==> src/rtl/muldiv_pkg.sv <==
// Shared definitions for the iterative RV32M/RV64M multiply/divide unit:
// funct3 op codes, FSM state type and operand-signedness helpers.
package muldiv_pkg;

    localparam logic [2:0] OP_MUL    = 3'd0;
    localparam logic [2:0] OP_MULH   = 3'd1;
    localparam logic [2:0] OP_MULHSU = 3'd2;
    localparam logic [2:0] OP_MULHU  = 3'd3;
    localparam logic [2:0] OP_DIV    = 3'd4;
    localparam logic [2:0] OP_DIVU   = 3'd5;
    localparam logic [2:0] OP_REM    = 3'd6;
    localparam logic [2:0] OP_REMU   = 3'd7;

    typedef enum logic [1:0] {
        ST_IDLE,
        ST_CALC,
        ST_FIX,
        ST_DONE
    } state_t;

    function automatic logic is_div(input logic [2:0] op);
        return op[2];
    endfunction

    function automatic logic a_signed(input logic [2:0] op);
        return (op == OP_MULH) || (op == OP_MULHSU) || (op == OP_DIV) || (op == OP_REM);
    endfunction

    function automatic logic b_signed(input logic [2:0] op);
        return (op == OP_MULH) || (op == OP_DIV) || (op == OP_REM);
    endfunction

endpackage

==> src/rtl/muldiv_step.sv <==
// One combinational iteration: LSB-first shift-add for multiply, restoring
// shift-subtract for divide. hi holds the partial product / remainder, lo the multiplier / quotient.
module muldiv_step #(
    parameter int XLEN = 32
) (
    input  logic            div_mode,
    input  logic [XLEN-1:0] hi_in,
    input  logic [XLEN-1:0] lo_in,
    input  logic [XLEN-1:0] operand_b,
    output logic [XLEN-1:0] hi_out,
    output logic [XLEN-1:0] lo_out
);

    logic [XLEN:0] sum;
    logic [XLEN:0] shifted;
    logic [XLEN:0] diff;

    always_comb begin
        sum     = {1'b0, hi_in} + (lo_in[0] ? {1'b0, operand_b} : {(XLEN+1){1'b0}});
        shifted = {hi_in, lo_in[XLEN-1]};
        diff    = shifted - {1'b0, operand_b};
        hi_out  = sum[XLEN:1];
        lo_out  = {sum[0], lo_in[XLEN-1:1]};
        if (div_mode) begin
            // Borrow out of the subtract means the trial divisor did not fit: restore.
            if (diff[XLEN]) begin
                hi_out = shifted[XLEN-1:0];
                lo_out = {lo_in[XLEN-2:0], 1'b0};
            end else begin
                hi_out = diff[XLEN-1:0];
                lo_out = {lo_in[XLEN-2:0], 1'b1};
            end
        end
    end

endmodule

==> src/rtl/riscv_muldiv_unit.sv <==
// Iterative M-extension unit: operands are reduced to magnitudes at accept,
// processed STEP_BITS bits per cycle, then sign-corrected in FIX.
//   state | meaning
//   IDLE  | ready for a new op
//   CALC  | N shift-add / shift-subtract iterations
//   FIX   | sign correction and result select
//   DONE  | response held until resp_ready
module riscv_muldiv_unit
    import muldiv_pkg::*;
#(
    parameter int XLEN      = 32,
    parameter int STEP_BITS = 1
) (
    input  logic            clk,
    input  logic            rst,
    input  logic            req_valid,
    output logic            req_ready,
    input  logic [2:0]      req_op,
    input  logic [XLEN-1:0] req_a,
    input  logic [XLEN-1:0] req_b,
    input  logic [4:0]      req_rd,
    input  logic            flush,
    output logic            resp_valid,
    input  logic            resp_ready,
    output logic [XLEN-1:0] resp_data,
    output logic [4:0]      resp_rd,
    output logic            busy
);

    localparam int N  = XLEN / STEP_BITS;
    localparam int CW = $clog2(N) + 1;

    state_t state, state_nxt;

    logic [2:0]      op_q;
    logic [XLEN-1:0] hi_q, lo_q, b_q;
    logic            neg_q;
    logic [CW-1:0]   cnt_q;

    logic            accept, sa, sb, div_zero, div_ovf;
    logic [XLEN-1:0] mag_a, mag_b, min_neg;

    logic [XLEN-1:0]   hi_c [0:STEP_BITS];
    logic [XLEN-1:0]   lo_c [0:STEP_BITS];
    logic [2*XLEN-1:0] prod_raw, prod_fix;
    logic [XLEN-1:0]   quo_fix, rem_fix, result;

    assign req_ready = (state == ST_IDLE) && !rst;
    assign busy      = (state != ST_IDLE);
    assign accept    = req_valid && req_ready && !flush;

    always_comb begin
        min_neg  = {1'b1, {(XLEN-1){1'b0}}};
        sa       = a_signed(req_op) && req_a[XLEN-1];
        sb       = b_signed(req_op) && req_b[XLEN-1];
        mag_a    = sa ? (~req_a + 1'b1) : req_a;
        mag_b    = sb ? (~req_b + 1'b1) : req_b;
        div_zero = is_div(req_op) && (req_b == '0);
        div_ovf  = is_div(req_op) && b_signed(req_op) && (req_a == min_neg) && (req_b == '1);
    end

    assign hi_c[0] = hi_q;
    assign lo_c[0] = lo_q;

    for (genvar g = 0; g < STEP_BITS; g++) begin : g_step
        muldiv_step #(.XLEN(XLEN)) u_step (
            .div_mode  (is_div(op_q)),
            .hi_in     (hi_c[g]),
            .lo_in     (lo_c[g]),
            .operand_b (b_q),
            .hi_out    (hi_c[g+1]),
            .lo_out    (lo_c[g+1])
        );
    end

    always_comb begin
        state_nxt = state;
        case (state)
            ST_IDLE: if (accept) state_nxt = (div_zero || div_ovf) ? ST_FIX : ST_CALC;
            ST_CALC: if (cnt_q == CW'(N - 1)) state_nxt = ST_FIX;
            ST_FIX:  state_nxt = ST_DONE;
            ST_DONE: if (resp_ready) state_nxt = ST_IDLE;
            default: state_nxt = ST_IDLE;
        endcase
        if (flush) state_nxt = ST_IDLE;
    end

    always_ff @(posedge clk) begin
        if (rst) state <= ST_IDLE;
        else     state <= state_nxt;
    end

    always_comb begin
        prod_raw = {hi_q, lo_q};
        prod_fix = neg_q ? (~prod_raw + 1'b1) : prod_raw;
        quo_fix  = neg_q ? (~lo_q + 1'b1) : lo_q;
        rem_fix  = neg_q ? (~hi_q + 1'b1) : hi_q;
        case (op_q)
            OP_MUL:                       result = prod_fix[XLEN-1:0];
            OP_MULH, OP_MULHSU, OP_MULHU: result = prod_fix[2*XLEN-1:XLEN];
            OP_DIV, OP_DIVU:              result = quo_fix;
            default:                      result = rem_fix;
        endcase
    end

    always_ff @(posedge clk) begin
        if (rst) begin
            op_q       <= '0;
            hi_q       <= '0;
            lo_q       <= '0;
            b_q        <= '0;
            neg_q      <= 1'b0;
            cnt_q      <= '0;
            resp_valid <= 1'b0;
            resp_data  <= '0;
            resp_rd    <= '0;
        end else begin
            if (accept) begin
                op_q    <= req_op;
                resp_rd <= req_rd;
                cnt_q   <= '0;
                // Special cases preload the final quotient/remainder with no sign fix-up.
                if (div_zero) begin
                    hi_q  <= req_a;
                    lo_q  <= '1;
                    neg_q <= 1'b0;
                end else if (div_ovf) begin
                    hi_q  <= '0;
                    lo_q  <= req_a;
                    neg_q <= 1'b0;
                end else begin
                    hi_q  <= '0;
                    lo_q  <= mag_a;
                    b_q   <= mag_b;
                    neg_q <= (req_op == OP_REM) ? sa : (sa ^ sb);
                end
            end else if (state == ST_CALC) begin
                hi_q  <= hi_c[STEP_BITS];
                lo_q  <= lo_c[STEP_BITS];
                cnt_q <= cnt_q + 1'b1;
            end
            resp_valid <= (state_nxt == ST_DONE);
            if (state == ST_FIX && !flush) resp_data <= result;
        end
    end

endmodule

==> config.mk <==
export PLATFORM = ihp-sg13g2
export DESIGN_NAME = riscv_muldiv_unit
export DESIGN_NICKNAME = d
export VERILOG_FILES = /design/src/rtl/muldiv_pkg.sv /design/src/rtl/muldiv_step.sv /design/src/rtl/riscv_muldiv_unit.sv
export SDC_FILE = /design/constraint.sdc
export NUM_CORES = 1
export LEC_CHECK = 0
export BUFFER_PORTS_ARGS = -buffer_cell sg13g2_buf_2
export CORE_MARGIN = 18
export CORE_UTILIZATION = 50
export CTS_CLUSTER_DIAMETER = 150
export DETAILED_ROUTE_END_ITERATION = 8
export GPL_TIMING_DRIVEN = 0
export HOLD_SLACK_MARGIN = 0.12
export PLACE_DENSITY_LB_ADDON = 0.3
export SLEW_MARGIN = 0
export SYNTH_ARGS = -nofsm -noshare
export SYNTH_HDL_FRONTEND = slang
export SYNTH_HIERARCHICAL = 1
export SYNTH_SLANG_ARGS = --single-unit
==> constraint.sdc <==
create_clock -name clk -period 3.3 [get_ports clk]
set_clock_uncertainty 0.15 [all_clocks]
set_input_delay 0.165 -clock clk [delete_from_list [all_inputs] [get_ports clk]]
set_output_delay 0.165 -clock clk [all_outputs]
set_load 0.02 [all_outputs]
# --- After elaboration in Yosys (flattened, before gate mapping) ---
# Cells that the tools add are included.
word_totals:
  inputBits: 77
  regBits: 146
  word_cells: 96
classes:
  bitwise_logic: 8
  mux: 27
  n_eq_ne: 16
  n_reduce_logical: 27
  n_addsub: 8
op_table:
  columns: ["cell", "n"]
  rows:
  - ["$mux W32", 15]
  - ["$add A32 B1 Y32 const B", 4]
  - ["$not A32 Y32", 4]
  - ["$pmux W32 S3", 1]
  - ["$add A64 B1 Y64 const B", 1]
  - ["$eq A32 B32 Y1 const B", 2]
  - ["$mux W64", 1]
  - ["$not A64 Y64", 1]
  - ["$add A32 B33 Y33", 1]
  - ["$sub A33 B32 Y33", 1]
  - ["$logic_not A32 Y1", 1]
  - ["$eq A3 B3 Y1 const B", 4]
  - ["$logic_and A1 B1 Y1", 10]
  - ["$mux W2", 5]
  - ["$eq A3 B2 Y1 const B", 3]
  - ["$pmux W2 S4", 1]
  - ["$add A6 B1 Y6 const B", 1]
  - ["$eq A2 B2 Y1 const B", 3]
  - ["$eq A3 B1 Y1 const B", 2]
  - ["$eq A6 B5 Y1 const B", 1]
  - ["$logic_or A1 B1 Y1", 6]
  - ["$mux W1", 4]
  - ["$reduce_bool A2 Y1", 2]
  - ["$reduce_or A2 Y1", 2]
  - ["8 further kinds", 10]

# --- Depth between registers and ports, before layout ---
# Gate-level depths: netlist (run 1).
logic_depth:
  ltp_word: 12
  depth_mapped: 23
  depth_no_buf: 19

# --- Cells and area by module ---
# The synthesis (run 1) kept the hierarchy.
by_module_without_submodules:
  columns: ["mod", "area_per_inst_um2", "instances", "seq_area_each_um2", "cells_each"]
  rows:
  - ["riscv_muldiv_unit", 19444.4, 1, 7152.4, 1404]
  - ["muldiv_step", 9134.9, 1, 0.0, 870]

# --- Worst setup path after synthesis (run 1) ---
# OpenSTA, ideal clock, no wires.
synth_timing:
  path_kind: "reg-to-reg"
  start: "register hi_q[5]"
  end: "register hi_q[29]"
  t_arrival_ns: 2.416
  synth_period_minus_slack_ns: 2.693
  setup_ns: 0.126
  path_stages_with_launch: 21
  path_slack_ns: 0.607
  path_buffers: 2
  path_cell_list: "dfrbpq_1 buf_16 a21oi_1 nor4_2 nor2b_2 a221oi_1 o21ai_1 nand3_1 nand4_1 nand4_1 a22oi_1 or3_1 buf_4 a21o_1 a21oi_2 a221oi_1 xnor2_1 mux2_1 mux2_1 nand2_1 a21oi_1"
synth_lines:
  columns: ["element", "line_no", "text"]
  rows:
  - ["start, declared", "riscv_muldiv_unit.sv:36", "logic [XLEN-1:0] hi_q, lo_q, b_q;"]
  - ["start signal, assigned", "riscv_muldiv_unit.sv:124", "hi_q <= req_a;"]
  - ["start signal, assigned", "riscv_muldiv_unit.sv:138", "hi_q <= hi_c[STEP_BITS];"]

==> run metrics, run 1 <==
final worst slack 139.2 ps; total wire length 91.78 mm; Final Cell Area 0.03540 mm²; Worst VDD drop 0.003295 V; CP arrival 3260 ps; CP Data Required Time between 3000 and 4000 ps; Clk pin slew, worst setup/hold paths 30 ps; largest buffer count on any clock path 3; largest net degree at the start of global routing 17; leakage power 1552 nW; dpl ws -859.8 ps; Pwr per Cell Area approximately 160 mW/mm²; FF-to-FF Start b_q[13]; most common cell in the netlist nand2_1; Layout Cells excl Fill approximately 2900; CP Class reg -> reg; Skew-Pair Late Insertion Delay 380 ps; initial antenna violation count 0; Slew Viols, Final 0; DIE AREA 0.07567 mm²; CTS Root Cell buf_8; Seq/Total Area, Yosys 0.2503; post-layout util 0.6231; CTS Buf Count 49; final setup TNS 0 ps; Max-cap violations 0; DR iter-0 viols 1955; Global Route Usage Sum 0.1537; drt drc 0; Setup crit start kind register; gr ovfl total 0; Initial Util 0.5031; area leader, netlist dfrbpq_1; Final Hold Fails 0; Worst Hold Depth 3; core area 0.05681 mm²; Syn Inst Count between 2000 and 2500; H-Tree Depth 5; RSZ-0062 raised after global routing yes; Site Rows 63; share of the synthesized area in the top cell type 0.2503; via count 19790; syn avg cell area 12.57 µm²; FF-to-FF End hi_q[1]; Synth Register Bits 146; fillcell total 3054; routed len/inst 31.99 µm; max-fanout violation count 1; nets 2934; Tmin final 3161 ps; CTS tree done; HP Start rst; final setup fails 0; die width 275.1 µm; CP startpoint b_q[13]; failing checks max-fanout violations; well tap count 0; CP max FO 8; Hold Slack ~140 ps; first-pass GRT wire length 134.7 mm; Worst Max-Slew Pin Slew 470.7 ps; Slew Limit Headroom 0.8123; YS warnings 4; # IOs 117; detailed-route vias per instance 6.899; PortBufs 107; Synth-to-Final Area Change 23.85%; Inserted Diodes 0; layout cell share with drive strength beyond 1 0.1129; Post-synth top cells 247 x nand2_1, 236 x a21oi_1, 232 x o21ai_1, 180 x nor2_1, 157 x buf_1; DP Area 0.03171 mm²; Critical Path End Type register; Yosys cell types 40; top post-synthesis cells by area dfrbpq_1 25%, xnor2_1 7.8%, a21oi_1 7.5%; reg-to-reg setup timing slack roughly 140 ps; outcome finished, violations left; placed cell count roughly 2700; dominant synthesized flop cell dfrbpq_1; final period utilization 0.9578; vias in the first global route 18290; Post-Syn Area 0.02858 mm²; WHS Endpoint b_q[20]; DP HPWL 71.96 mm; clk sinks 146; length of the first detailed-routing pass in iterations 5; DRT antenna net count 0; Max Freq around 320 MHz; worst min path class in -> reg; Pwr Total 5.656 mW; Die Y 275.1 µm; GPL Wtd Cong roughly 0.6; Reg2Reg Depth 25
## logic make-up (layout without fill, tap and decap cells)
| family | count (synthesis) | count (layout) | synth area share |
|---|---|---|---|
| and+or+nand+nor | 939 | 939 | 0.2906 |
| AOI/OAI and AO/OA | 596 | 596 | 0.2078 |
| buffers and inverters | 304 | 754 | 0.09682 |
| xor gates and xnor gates | 225 | 225 | 0.1143 |
| DFF | 146 | 146 | 0.2503 |
| muxes | 63 | 63 | 0.04000 |
| other | 1 | 146 | 0.0002539 |
## registers in the layout, summed over array words and instances (netlist names)
name / cells
b_q: 32
hi_q: 32
lo_q: 32
resp_data: 32
cnt_q: 6
resp_rd: 5
op_q: 3
state: 2
neg_q: 1
resp_valid: 1
## critical path, stage by stage (launching register included)
cell and delay [ps]:
dfrbpq_1 190, buf_1 100, buf_1 180, inv_1 140, o21ai_1 150, a21oi_1 100
o21ai_1 150, a21oi_1 100, or4_1 210, a21oi_2 110, a21oi_2 70, nor4_2 160
nor4_2 70, buf_2 100, a21o_1 110, nand4_1 50, buf_4 110, buf_4 110
buf_8 90, nand2_1 60, xnor2_1 120, a21oi_2 110, nand2_2 60, o21ai_1 60
nand2_1 100, a21oi_1 90
## per-layer routing
metal	wire (µm)	global-route usage	vias to the layer above
Metal5	1417	0.003963	-
Metal4	11150	0.01867	116
Metal3	39480	0.2409	1611
Metal2	39740	0.3659	9082
Metal1	-	-	8983
## final cells by class
type                       instances  area, µm²  share of cell area
clock inverter                    14      76.20            0.002153
tie                              146       1060             0.02993
timing repair buffer             387       4006              0.1132
multi-input combinational       1823      18810              0.5314
clock buffer                      49       1504             0.04249
inverter                          72      395.5             0.01117
buffer                           232       2382             0.06730
sequential                       146       7163              0.2024
## how the worst max path moves through the flow
stage                    end  slack [ps]
finish               hi_q[1]         140
global route         hi_q[7]         -70
CTS                  hi_q[1]           3
detailed placement  lo_q[31]        -860
global placement     hi_q[1]        -100
floorplan           hi_q[29]         610
## power by group
group	internal, mW	total [mW]	switching (mW)
Combinational	0.419	0.987	0.568
Clock	1.45	2.17	0.716
Sequential	2.46	2.50	0.0413
## cell usage in the layout (no fill, tap or decap), types with 28 or more instances in the layout
cell	netlist	routed
o21ai_1	232	232
or2_1	28	28
dlygate4sd3_1	0	91
and2_1	47	47
buf_4	24	35
xor2_1	72	72
buf_1	157	315
a21o_1	31	31
nor3_1	70	69
a22oi_1	30	30
xnor2_1	153	153
nor2b_1	45	44
a221oi_1	64	64
buf_2	25	147
inv_1	70	84
nor2_1	180	180
nand4_1	35	35
mux2_1	63	63
nand3_1	93	93
dfrbpq_1	146	140
a21oi_1	236	216
nand2b_1	71	71
tiehi	1	146
nand2_1	247	246
buf_8	24	62
## timing repair
item	CTS	global route
setup buffers	10	29
pin swaps	7	28
resized for setup	25	53
hold buffers	91	0
setup endpoints to repair	35	33
endpoints found under the hold margin	108	0
No activity file was read; power rests on OpenSTA's default activity.
==> inputs of run 2 (changes only) <==
--- a/config.mk
+++ b/config.mk
@@ -11,7 +11,7 @@
 export CTS_CLUSTER_DIAMETER = 150
 export DETAILED_ROUTE_END_ITERATION = 8
 export GPL_TIMING_DRIVEN = 0
-export HOLD_SLACK_MARGIN = 0.12
+export HOLD_SLACK_MARGIN = 0.15
 export PLACE_DENSITY_LB_ADDON = 0.3
 export SLEW_MARGIN = 0
 export SYNTH_ARGS = -nofsm -noshare
==> run metrics, run 2 (synthesis gave the netlist of run 1 again) <==
Final Cell Area 0.03551 mm²; Worst Max-Slew Pin Slew 446.2 ps; CTS Buf Count around 50; length of the first detailed-routing pass in iterations 5; CP Data Required Time 3400 ps; drt drc 0; Slew Viols, Final 0; placed cell count 2678; Setup crit start kind register; outcome finished, violations left; largest buffer count on any clock path 3; detailed-route vias per instance about 6.9; GPL Wtd Cong approximately 0.6; Skew-Pair Late Insertion Delay ~380 ps; DP Area 0.03171 mm²; initial antenna violation count 0; layout cell share with drive strength beyond 1 0.1127; most common cell after layout, fill and taps aside buf_1; total wire length 91.96 mm; Worst VDD drop 0.003310 V; H-Tree Depth 5; Die Y 275.1 µm; routed len/inst 31.97 µm; clk sinks 146; most frequent cells in the layout 315 x buf_1, 246 x nand2_1, 232 x o21ai_1, 216 x a21oi_1, 180 x nor2_1; Max Freq 315.3 MHz; Layout Cells excl Fill 2876; Slew Limit Headroom 0.8220; die width 275.1 µm; failing checks max-fanout violations; gr ovfl total 0; core area 0.05681 mm²; DIE AREA 0.07567 mm²; # IOs between 100 and 150; FF-to-FF Start b_q[13]; DR iter-0 viols 2089; Inserted Diodes 0; Max-cap violations 0; CP startpoint b_q[13]; CP max FO 8; well tap count 0; first-pass GRT wire length 135.0 mm; CP Class reg -> reg; CTS tree done; final period utilization 0.9611; nets 2941; worst min path class reg -> reg; Site Rows 63; Clk pin slew, worst setup/hold paths 30 ps; DRT antenna net count 0; Final Hold Fails 0; leakage power 1548 nW; largest net degree at the start of global routing 17; Pwr per Cell Area 159.4 mW/mm²; Global Route Usage Sum 0.1541; via count 19750; max-fanout violation count 1; Critical Path End Type register; Pwr Total 5.660 mW; RSZ-0062 raised after global routing yes; CP arrival 3270 ps; CTS Root Cell buf_8; final setup fails 0; PortBufs 107; HP Start b_q[18]; fillcell total 3044; Tmin final between 3000 and 4000 ps; Initial Util 0.5031; DP HPWL just over 70 mm; Synth-to-Final Area Change 24.25%; vias in the first global route 18290
==> run 2: power by group <==
part | internal (mW) | switching (mW)
sequential | 2.46 | 0.0418
combinational | 0.424 | 0.568
clock | 1.45 | 0.715
total | 4.33 | 1.32
==> run 2: worst paths after layout <==
check / endpoint / slack [ps] / depth (start not counted)
max: hi_q[27] / 130 / 25
min: b_q[18] / 170 / 2
max reg2reg: hi_q[27] / 130 / 25
min reg2reg: b_q[18] / 170 / 2
==> run 2: worst max-delay path: stages, from the launching register on <==
cell	delay [ps]
dfrbpq_1	190
buf_1	110
buf_1	190
inv_1	140
o21ai_1	150
a21oi_1	90
o21ai_1	150
a21oi_1	100
or4_1	210
a21oi_2	110
a21oi_2	70
nor4_2	160
nor4_2	70
buf_2	100
a21o_1	110
nand4_1	50
buf_4	110
buf_4	110
buf_8	90
nand2_1	60
xnor2_1	120
a21oi_1	100
nand2_1	60
o21ai_1	60
nand2_1	100
a21oi_2	80
==> run 2: timing repair <==
item                                    in CTS  in global routing
endpoints found under the hold margin      117                  0
setup buffers                               10                 29
gates resized for setup                     25                 53
pin swaps                                    7                 28
hold buffers                                98                  0
gates cloned                                 0                  0
endpoints found under the setup margin      35                 33
==> run 2: final cells by class <==
cell class | instances | area (µm²) | share of cell area
clock inverters | 14 | 76.20 | 0.002146
repair buffers | 394 | 4121 | 0.1160
multi-input cells | 1823 | 18810 | 0.5297
inverters | 72 | 395.5 | 0.01114
flip-flops and latches | 146 | 7163 | 0.2017
plain buffers | 232 | 2382 | 0.06709
clock buffers | 49 | 1504 | 0.04236
tie cells | 146 | 1060 | 0.02984
==> run 2: layer usage <==
layer / wire length [µm] / track usage / up-vias
Metal4: 11620 / 0.02031 / 111
Metal2: 39360 / 0.3650 / 9003
Metal5: 1331 / 0.003648 / -
Metal1: - / - / 9006
Metal3: 39640 / 0.2419 / 1631
==> run 2: stage by stage <==
step | util | setup slack (ps) | setup TNS, ps | hold WS, ps
finish | 0.6251 | 128.5 | 0 | 166.8
global route | 0.6251 | -68.32 | -322.0 | 165.3
CTS | 0.6172 | 2.990 | 0 | 153.0
detailed placement | 0.5581 | -859.8 | -16320 | 141.8
global placement | 0.5387 | -100.0 | -941.6 | 136.7
floorplan | - | 607.4 | 0 | 120.8
